**src/rtl/alu_exec.sv**
```systemverilog
// Execute stage of the 16-bit RISC datapath: single-cycle ALU ops plus an
// optional iterative shift-and-add multiplier enabled by `define ALU_MUL_EN.
module alu_exec #(
    parameter int MUL_CYCLES = 16
) (
    input  logic        clk,
    input  logic        reset,
    input  logic        in_valid,
    output logic        in_ready,
    input  logic [3:0]  op,
    input  logic [15:0] a,
    input  logic [15:0] b,
    input  logic [3:0]  dest,
    output logic        wb_valid,
    output logic [3:0]  wb_addr,
    output logic [15:0] wb_data,
    output logic [3:0]  flags,
    output logic        illegal
);

    typedef enum logic [3:0] {
        OP_ADD = 4'd0,
        OP_SUB = 4'd1,
        OP_AND = 4'd2,
        OP_OR  = 4'd3,
        OP_XOR = 4'd4,
        OP_NOT = 4'd5,
        OP_SHL = 4'd6,
        OP_SHR = 4'd7,
        OP_SRA = 4'd8,
        OP_MOV = 4'd9,
        OP_CMP = 4'd10,
        OP_MUL = 4'd11
    } op_e;

    // The multiplier walks one bit of b per cycle, so only 16 is meaningful.
    if (MUL_CYCLES != 16) begin : g_bad_mul_cycles
        $error("alu_exec: MUL_CYCLES must be 16");
    end

    // ------------------------------------------------------------------
    // Single-cycle ALU
    // ------------------------------------------------------------------
    logic [15:0] alu_res;
    logic        alu_c;
    logic        alu_v;
    logic        alu_wb;
    logic        alu_legal;
    logic [16:0] add_full;
    logic [15:0] sub_res;
    logic [16:0] shl_full;
    logic [16:0] shr_full;
    logic [16:0] sra_full;

    // NOTE: every always_comb output gets a default first so no path leaves
    // it unassigned, which would otherwise infer a latch.
    always_comb begin
        alu_res   = '0;
        alu_c     = 1'b0;
        alu_v     = 1'b0;
        alu_wb    = 1'b1;
        alu_legal = 1'b1;
        add_full  = {1'b0, a} + {1'b0, b};
        sub_res   = a - b;
        // An extra bit beside the operand captures the last bit shifted out.
        shl_full  = {1'b0, a} << b[3:0];
        shr_full  = {a, 1'b0} >> b[3:0];
        sra_full  = $signed({a, 1'b0}) >>> b[3:0];
        case (op)
            OP_ADD: begin
                alu_res = add_full[15:0];
                alu_c   = add_full[16];
                alu_v   = (a[15] == b[15]) && (add_full[15] != a[15]);
            end
            OP_SUB, OP_CMP: begin
                alu_res = sub_res;
                alu_c   = (a >= b);
                alu_v   = (a[15] != b[15]) && (sub_res[15] != a[15]);
                alu_wb  = (op != OP_CMP);
            end
            OP_AND: alu_res = a & b;
            OP_OR:  alu_res = a | b;
            OP_XOR: alu_res = a ^ b;
            OP_NOT: alu_res = ~a;
            OP_SHL: begin
                alu_res = shl_full[15:0];
                alu_c   = shl_full[16];
            end
            OP_SHR: begin
                alu_res = shr_full[16:1];
                alu_c   = shr_full[0];
            end
            OP_SRA: begin
                alu_res = sra_full[16:1];
                alu_c   = sra_full[0];
            end
            OP_MOV: alu_res = b;
            default: begin
                alu_legal = 1'b0;
                alu_wb    = 1'b0;
            end
        endcase
    end

    // ------------------------------------------------------------------
    // Output registers and control
    // ------------------------------------------------------------------
    logic        wb_valid_q, wb_valid_d;
    logic [3:0]  wb_addr_q,  wb_addr_d;
    logic [15:0] wb_data_q,  wb_data_d;
    logic [3:0]  flags_q,    flags_d;
    logic        illegal_q,  illegal_d;
    logic        accept;

`ifdef ALU_MUL_EN
    localparam int CNT_W = $clog2(MUL_CYCLES);

    typedef enum logic {
        S_IDLE = 1'b0,
        S_MUL  = 1'b1
    } state_e;

    state_e             state_q,  state_d;
    logic [31:0]        mcand_q,  mcand_d;
    logic [15:0]        mplier_q, mplier_d;
    logic [31:0]        acc_q,    acc_d;
    logic [CNT_W-1:0]   cnt_q,    cnt_d;
    logic [3:0]         mdest_q,  mdest_d;

    assign in_ready = (state_q == S_IDLE);
`else
    assign in_ready = 1'b1;
`endif

    assign accept = in_valid && in_ready;

    always_comb begin
        wb_valid_d = 1'b0;
        wb_addr_d  = wb_addr_q;
        wb_data_d  = wb_data_q;
        flags_d    = flags_q;
        illegal_d  = 1'b0;
`ifdef ALU_MUL_EN
        state_d    = state_q;
        mcand_d    = mcand_q;
        mplier_d   = mplier_q;
        acc_d      = acc_q;
        cnt_d      = cnt_q;
        mdest_d    = mdest_q;

        if (state_q == S_MUL) begin
            acc_d    = acc_q + (mplier_q[0] ? mcand_q : 32'd0);
            mcand_d  = mcand_q << 1;
            mplier_d = mplier_q >> 1;
            cnt_d    = cnt_q + 1'b1;
            if (cnt_q == CNT_W'(MUL_CYCLES - 1)) begin
                state_d    = S_IDLE;
                wb_valid_d = 1'b1;
                wb_addr_d  = mdest_q;
                wb_data_d  = acc_d[15:0];
                flags_d    = {acc_d[15:0] == 16'd0, acc_d[15], |acc_d[31:16], 1'b0};
            end
        end else if (accept && op == OP_MUL) begin
            state_d  = S_MUL;
            mcand_d  = {16'd0, a};
            mplier_d = b;
            acc_d    = '0;
            cnt_d    = '0;
            mdest_d  = dest;
        end else
`endif
        if (accept) begin
            if (!alu_legal) begin
                illegal_d = 1'b1;
            end else begin
                flags_d = {alu_res == 16'd0, alu_res[15], alu_c, alu_v};
                if (alu_wb) begin
                    wb_valid_d = 1'b1;
                    wb_addr_d  = dest;
                    wb_data_d  = alu_res;
                end
            end
        end
    end

    // NOTE: state registers use non-blocking assignments so every flop
    // samples its _d value from before the edge.
    always_ff @(posedge clk or negedge reset) begin
        if (!reset) begin
            wb_valid_q <= 1'b0;
            wb_addr_q  <= '0;
            wb_data_q  <= '0;
            flags_q    <= '0;
            illegal_q  <= 1'b0;
`ifdef ALU_MUL_EN
            state_q    <= S_IDLE;
            mcand_q    <= '0;
            mplier_q   <= '0;
            acc_q      <= '0;
            cnt_q      <= '0;
            mdest_q    <= '0;
`endif
        end else begin
            wb_valid_q <= wb_valid_d;
            wb_addr_q  <= wb_addr_d;
            wb_data_q  <= wb_data_d;
            flags_q    <= flags_d;
            illegal_q  <= illegal_d;
`ifdef ALU_MUL_EN
            state_q    <= state_d;
            mcand_q    <= mcand_d;
            mplier_q   <= mplier_d;
            acc_q      <= acc_d;
            cnt_q      <= cnt_d;
            mdest_q    <= mdest_d;
`endif
        end
    end

    assign wb_valid = wb_valid_q;
    assign wb_addr  = wb_addr_q;
    assign wb_data  = wb_data_q;
    assign flags    = flags_q;
    assign illegal  = illegal_q;

endmodule

```
**config.mk**
```make
export PLATFORM = ihp-sg13g2
export DESIGN_NAME = alu_exec
export DESIGN_NICKNAME = d
export VERILOG_FILES = /design/src/rtl/alu_exec.sv
export SDC_FILE = /design/constraint.sdc
export NUM_CORES = 1
export LEC_CHECK = 0
export ABC_AREA = 1
export BUFFER_PORTS_ARGS = -buffer_cell sg13g2_buf_4
export CAP_MARGIN = 20
export CORE_AREA = 30 30 178 144
export CTS_BUF_LIST = sg13g2_buf_8
export DETAILED_ROUTE_END_ITERATION = 10
export DIE_AREA = 0 0 208 174
export PLACE_DENSITY = 0.73
export SLEW_MARGIN = 20
export SYNTH_ARGS = -nofsm -noshare
export SYNTH_HDL_FRONTEND = slang
export SYNTH_SLANG_ARGS = --single-unit
```
**constraint.sdc**
```tcl
create_clock -name clk -period 2.35 [get_ports clk]
set_clock_uncertainty 0.2 [all_clocks]
set_input_delay 0.3525 -clock clk [delete_from_list [all_inputs] [get_ports clk]]
set_output_delay 0.3525 -clock clk [all_outputs]
set_load 0.05 [all_outputs]
```
==> results of run 1 <==
==> metal layers <==
layer	global-route usage, %	vias to the layer above	wire (um)
Metal3	15.8	325	12000
Metal5	0.0876	-	83
Metal4	0.454	8	1820
Metal2	20.3	2818	11300
Metal1	-	3267	-
==> through the flow <==
step	setup slack, ns	cells
global placement	-0.212	1094
finish	-0.0392	1125
CTS	0.00626	1119
floorplan	0.112	791
detailed placement	-0.282	1094
global route	-0.252	1125
==> logic make-up after synthesis <==
logic type                synth area share, %
buffers and inverters                    12.7
and+or+nand+nor                          44.6
AOI/OAI and AO/OA                        21.6
DFF                                      16.5
xor gates and xnor gates                0.943
muxes                                    3.53
other                                  0.0943
==> cells in the mapped netlist, drive strengths merged <==
cell type	count
nand2	185
nor2	125
inv	114
a21oi	71
o21ai	61
nand3	56
buf	33
dfrbpq	26
a22oi	24
nand2b	22
mux2	15
nor3	11
a221oi	9
nand4	8
a21o	6
and2	5
nor2b	5
nor4	5
xnor2	4
and3	2
nand3b	2
tiehi	1
xor2	1
==> area by class of cell <==
| cell class | count | area (um^2) | area share [%] |
|---|---|---|---|
| Clock buffer | 5 | 118 | 1.08 |
| Clock inverter | 2 | 10.9 | 0.0999 |
| Inverter | 114 | 635 | 5.83 |
| Multi-Input combinational cell | 617 | 5540 | 50.8 |
| Sequential cell | 26 | 1270 | 11.7 |
| Tie cell | 1 | 7.26 | 0.0666 |
| Timing Repair Buffer | 360 | 3310 | 30.4 |
==> flip-flops by register name (all words and copies together) (netlist names) <==
name and cells:
wb_data 16, flags 4, wb_addr 4, illegal 1
wb_valid 1
==> what timing repair did <==
action	CTS	global route
endpoints found under the hold margin	0	0
setup endpoints to repair	4	9
resized for setup	12	21
cloned	0	0
pin swaps	13	10
hold buffers	0	0
setup buffers	18	11
==> power by group through the flow <==
stage          registers [uW]  clock network, uW  logic [uW]
4_1_cts                   710                273         814
6_report                  709                267         841
3_5_place_dp              713                  0         795
2_1_floorplan             825                  0         329
5_1_grt                   715                292         913
3_3_place_gp              713                  0         783
==> tightest hold or removal path: cells and delay by family, from the launching register on <==
kind | cells | cell delay [ns]
AOI/OAI and AO/OA | 1 | 0.03
and+or+nand+nor | 1 | 0.06
DFF | 1 | 0.18
==> worst paths after layout <==
path / end / slack (ns)
setup / recovery: flags[3] / -0.04
hold / removal: wb_data[4] / 0.11
setup reg to reg: wb_data[12] / 1.70
hold reg to reg: wb_data[4] / 0.11
max in group asynchronous: wb_data[11] / 1.44
min in group asynchronous: wb_data[10] / 0.23
==> impl_results.md, run 1 <==
- Deepest clock path buffer count: 2
- Final setup vio count: 4
- CP Class: in2reg
- Initial DRC Count: 448
- GRT Util Overall: 9.06%
- Post-Syn Area: 7700 um^2
- Syn-to-layout area delta: 41.5%
- Yosys cell types: 29
- Gpl congestion: 0.576
- Power Density: 167 nW/um^2
- GRT overflow: 0
- Critical path arrival: 2.22 ns
- Setup_tns: -0.0729 ns
- Post-synthesis net count: 834
- Worst-path fanout max: 8
- Number of synthesis warnings: 1
- Initial antenna violation count: 0
- RSZ-0062 raised after global routing: yes
- Ports: 70
- Post-synthesis cell count: 791
- Sequential area share after synthesis: 16.5%
- Final ANT Viol Nets: 0
- Worst slew margin: 89.1%
- Setup ws final: -0.0392 ns
- Leakage power: 0.407 uW
- Hold Crit Depth: 2
- First-pass GRT wire length: 39000 um
- Register bit total from synthesis: 26
- Tcrit/Tclk final: 102%
- Critical Path Source: b[0]
- Achievable Freq: 419 MHz
- Slew @ Worst Pin: 0.273 ns
- Commonest non-fill, non-tap cell in the layout: buf_1
- Critical path depth in cells: 22
- HP Start: wb_data[4]
- CTS buffer count: 5
- Clock Latency Late Sink: 0.14 ns
- Total of max-cap violations: 0
- Cell taking the most area after synthesis: dfrbpq_1
- CTS sink cnt: 26
- Mapped Avg Cell Area: 9.73 um^2
- Comb pwr share: 46.3%
- P_sw: 629 uW
- Setup crit start kind: primary input
- Die Wd: 208 um
- Pins over their fanout limit: 0
- Die area: 36200 um^2
- Worst path bufs/invs: 3
- Final hold violation count: 0
- CP endpoint kind: flip-flop
- Sw frac: 34.6%
- Final core occ: 65.2%
- Filler cell count: 1028
- Hold Crit Class: reg2reg
- Post-route cell area: 10900 um^2
- I/O Buffers: 68
- Most frequent cells in the layout: buf_1, nand2_1, nor2_1
- Internal power: 1190 uW
- Final net count: 1168
- H-tree depth: 2
- Post-Place Cell Area: 10400 um^2
- CP Cell Sequence: buf_8 -> buf_4 -> buf_2 -> nand2_1 -> o21ai_1 -> nand2_1 -> o21ai_1 -> nand2_1 -> o21ai_1 -> and2_1 -> nor4_2 -> o21ai_1 -> nor2b_1 -> nand4_1 -> nand2b_1 -> nor2_1 -> nand3_1 -> nor2_1 -> nand3_1 -> nor2_1 -> nand2_1 -> nand2_1
- Row count: 30
- TritonCTS clock tree: done
- Cell family with the largest share of critical-path delay: simple AND/OR/NAND/NOR gates
- Total power: 1820 uW
- Crit path top cell by count: nand2_1
- Outcome: finished with violations
- FF-to-FF Start: wb_data[12]
- N_taps: 0
- Peak supply drop: 9.25 mV
- Seq pwr share: 39.0%
- Slew Limit Fails: 0
- DR vias/cell: 5.70
- DR vias: 6418
- Worst path slowest cell: nor4_2
- Wirelength, routed: 25100 um
- Core Region: 16700 um^2
- Number of global-route vias before repair: 6249
- Layout cell share with drive strength beyond 1: 13.7%
- Clock power share: 14.7%
- Diodes inserted: 0
- Synth top area cells: dfrbpq_1, nand2_1, nor2_1
- Slowest Stage Delay on Critical Path: 0.15 ns
- Residual DRC: 0
- Initial Utilization: 46.1%
- Die Span Y: 174 um
- Worst R2R Path Depth: 2
- Hpwl dp: 21600 um
- Hold slack final: 0.108 ns
- First-pass DRT Iterations: 5
- Clk slew on worst S/H paths: 0.03 ns
- Root buf cell: buf_8
- Largest net degree at the start of global routing: 9
- Share of the synthesized area in the top cell type: 16.5%
- CP Data Required Time: 2.18 ns
- Failing checks: negative setup slack
- Per-cell routed wire length: 22.3 um
- Post-route minimum period: 2.39 ns
No activity file was read; power rests on OpenSTA's default activity.
==> run 2, diff against run 1 <==
- ABC_AREA: 1 -> default
- CORE_AREA: 30 30 178 144 -> 30 30 196 158
- DIE_AREA: 0 0 208 174 -> 0 0 226 188
- PLACE_DENSITY: 0.73 -> 0.72
==> run 2 against run 1 <==
Against the previous run:
- the run still ends with negative setup slack unresolved
- final cell count is 3.6% higher
- clock power barely moved
- clock-buffer cell count stayed put
- sequential share of layout area down 2.0 points
- worst setup slack got worse by 0.080 ns
- die area grew 17%
- via count increased by 18%
- critical path type unchanged
- largest cell class unchanged
==> impl_results.md, run 2 <==
- H-tree depth: 2
- Initial DRC Count: 532
- Hpwl dp: 26700 um
- FF-to-FF Start: flags[3]
- First-pass DRT Iterations: 5
- Filler cell count: 1187
- Tcrit/Tclk final: 105%
- Die Span Y: 188 um
- I/O Buffers: 68
- Top post-synthesis cells by count: o21ai_1, nand2_1, nor2_1
- Setup ws final: -0.119 ns
- Pre-CTS setup slack: -0.349 ns
- Root buf cell: buf_8
- Number of global-route vias before repair: 7411
- Power Density: 160 nW/um^2
- Reg2Reg Setup Slack: 1.69 ns
- Setup crit start kind: primary input
- Combinational family with the most area after synthesis: simple AND/OR/NAND/NOR gates
- DR vias: 7602
- GRT Util Overall: 9.51%
- Slew Limit Fails: 0
- Register bit total from synthesis: 26
- RR Endpoint: flags[3]
- Total of max-cap violations: 0
- Slew @ Worst Pin: 0.514 ns
- Hold Crit Class: reg2reg
- Mapped Avg Cell Area: 11.6 um^2
- Layout cell share with drive strength beyond 1: 14.1%
- Max reg flops: 16
- Post-Place Cell Area: 12500 um^2
- Hold Crit Depth: 2
- CP Class: in2reg
- Share of the synthesized area in the top cell type: 13.1%
- Initial Utilization: 47.1%
- CP endpoint kind: flip-flop
- Cell taking the most area after synthesis: dfrbpq_1
- Peak supply drop: 3.01 mV
- Deepest clock path buffer count: 2
- CTS sink cnt: 26
- Worst R2R Path Depth: 2
- Post-synthesis net count: 883
- Die Wd: 226 um
- Gpl congestion: 0.553
- First-pass GRT wire length: 48700 um
- Leakage power: 0.543 uW
- Critical path arrival: 2.30 ns
- Synth top area cells: dfrbpq_1, o21ai_1, mux2_1
- Initial antenna violation count: 0
- Mux contribution to synthesized area: 15.4%
- Most frequent cells in the layout: buf_1, o21ai_1, nand2_1
- Largest net degree at the start of global routing: 9
- Final ANT Viol Nets: 0
- Ports: 70
- Clk slew on worst S/H paths: 0.03 ns
- Core Region: 20700 um^2
- Cts hold-fix bufs: 0
- Outcome: finished with violations
- Post-synthesis compound-gate area fraction: 25.4%
- Achievable Freq: 405 MHz
- Syn-to-layout area delta: 35.3%
- Die area: 42500 um^2
- CP Data Required Time: 2.18 ns
- Final net count: 1208
- Wirelength, routed: 31600 um
- Worst slew margin: 79.5%
- CTS buffer count: 5
- Post-route minimum period: 2.47 ns
- Sequential area share after synthesis: 13.1%
- Hold slack final: 0.0869 ns
- Clock Latency Late Sink: 0.14 ns
- Residual DRC: 0
- Worst-path fanout max: 3
- Per-cell routed wire length: 27.1 um
- GRT overflow: 0
- Post-synth top flop: dfrbpq_1
- HP Start: flags[2]
- Yosys cell types: 37
- Cell family with the largest share of critical-path delay: simple AND/OR/NAND/NOR gates
- Number of synthesis warnings: 1
- Final hold violation count: 0
- Failing checks: negative setup slack
- Top-count cell post-synth: o21ai_1
- RSZ-0062 raised after global routing: yes
- TritonCTS clock tree: done
- Slowest Stage Delay on Critical Path: 0.21 ns
- Worst hold path endpoint: flags[2]
- Row count: 33
- Pins over their fanout limit: 0
- Critical path depth in cells: 14
- Total power: 2110 uW
- Final core occ: 63.8%
- Commonest non-fill, non-tap cell in the layout: buf_1
- Post-route cell area: 13200 um^2
- N_taps: 0
- Final setup vio count: 2
- Post-Syn Area: 9730 um^2
- DR vias/cell: 6.53
- CP Cell Sequence: buf_16 -> nand2b_2 -> o21ai_1 -> o21ai_1 -> a221oi_1 -> buf_2 -> buf_1 -> xnor2_1 -> a221oi_1 -> nand4_1 -> nor4_2 -> nand4_1 -> nor4_1 -> a21o_1
- Worst path slowest cell: nand4_1
- Simple-gate portion of the synthesized area: 32.0%
- Xor/xnor share of the synthesized area: 3.28%
- Diodes inserted: 0
- Worst path bufs/invs: 3
- Post-synthesis cell count: 840
==> run 2: kinds of logic (layout without fill, tap and decap cells) <==
group / after synthesis / count (layout)
xor+xnor: 22 / 22
mux: 64 / 64
simple gates: 357 / 357
other cells: 1 / 1
compound gates: 241 / 241
buf+inv: 129 / 454
flops: 26 / 26
==> run 2: per-layer routing <==
metal | up-vias | wire (um) | track usage, %
Metal1 | 3695 | - | -
Metal2 | 3470 | 13900 | 21.2
Metal4 | 16 | 2050 | 0.0711
Metal3 | 421 | 15300 | 16.9
Metal5 | - | 260 | 0.211
==> run 2: stage by stage <==
| stage | setup TNS [ns] | cells |
|---|---|---|
| 2_1_floorplan | 0 | 840 |
| 3_3_place_gp | -0.885 | 1131 |
| 3_5_place_dp | -1.12 | 1131 |
| 4_1_cts | -0.115 | 1156 |
| 5_1_grt | -0.511 | 1165 |
| 6_report | -0.149 | 1165 |
==> run 2: layout make-up <==
cell class | count | area [um^2] | area share, %
Tie cell | 1 | 7.26 | 0.0551
Multi-Input combinational cell | 684 | 7490 | 56.9
Sequential cell | 26 | 1270 | 9.67
Timing Repair Buffer | 413 | 4080 | 31.0
Inverter | 34 | 187 | 1.42
Clock inverter | 2 | 10.9 | 0.0827
Clock buffer | 5 | 118 | 0.896
==> run 2: how the worst max path moves through the flow <==
stage,to,start
2_1_floorplan,flags[3],b[0]
3_3_place_gp,flags[3],b[0]
3_5_place_dp,flags[3],b[0]
4_1_cts,flags[3],b[0]
5_1_grt,flags[3],a[0]
6_report,flags[3],a[0]
==> run 2: power by group <==
| part | switching, uW | internal, uW |
|---|---|---|
| clock | 108 | 160 |
| sequential | 26.2 | 690 |
| combinational | 621 | 506 |
| total | 756 | 1360 |
==> run 2: repair_timing <==
action / CTS / global route
resized for setup: 21 / 24
pin swaps: 26 / 35
setup endpoints to repair: 3 / 10
setup buffers: 19 / 9
==> run 2: tightest hold or removal path: stages (launching register included) <==
cell and delay [ns]:
dfrbpq_1 0.18, nand2_1 0.04, o21ai_1 0.04
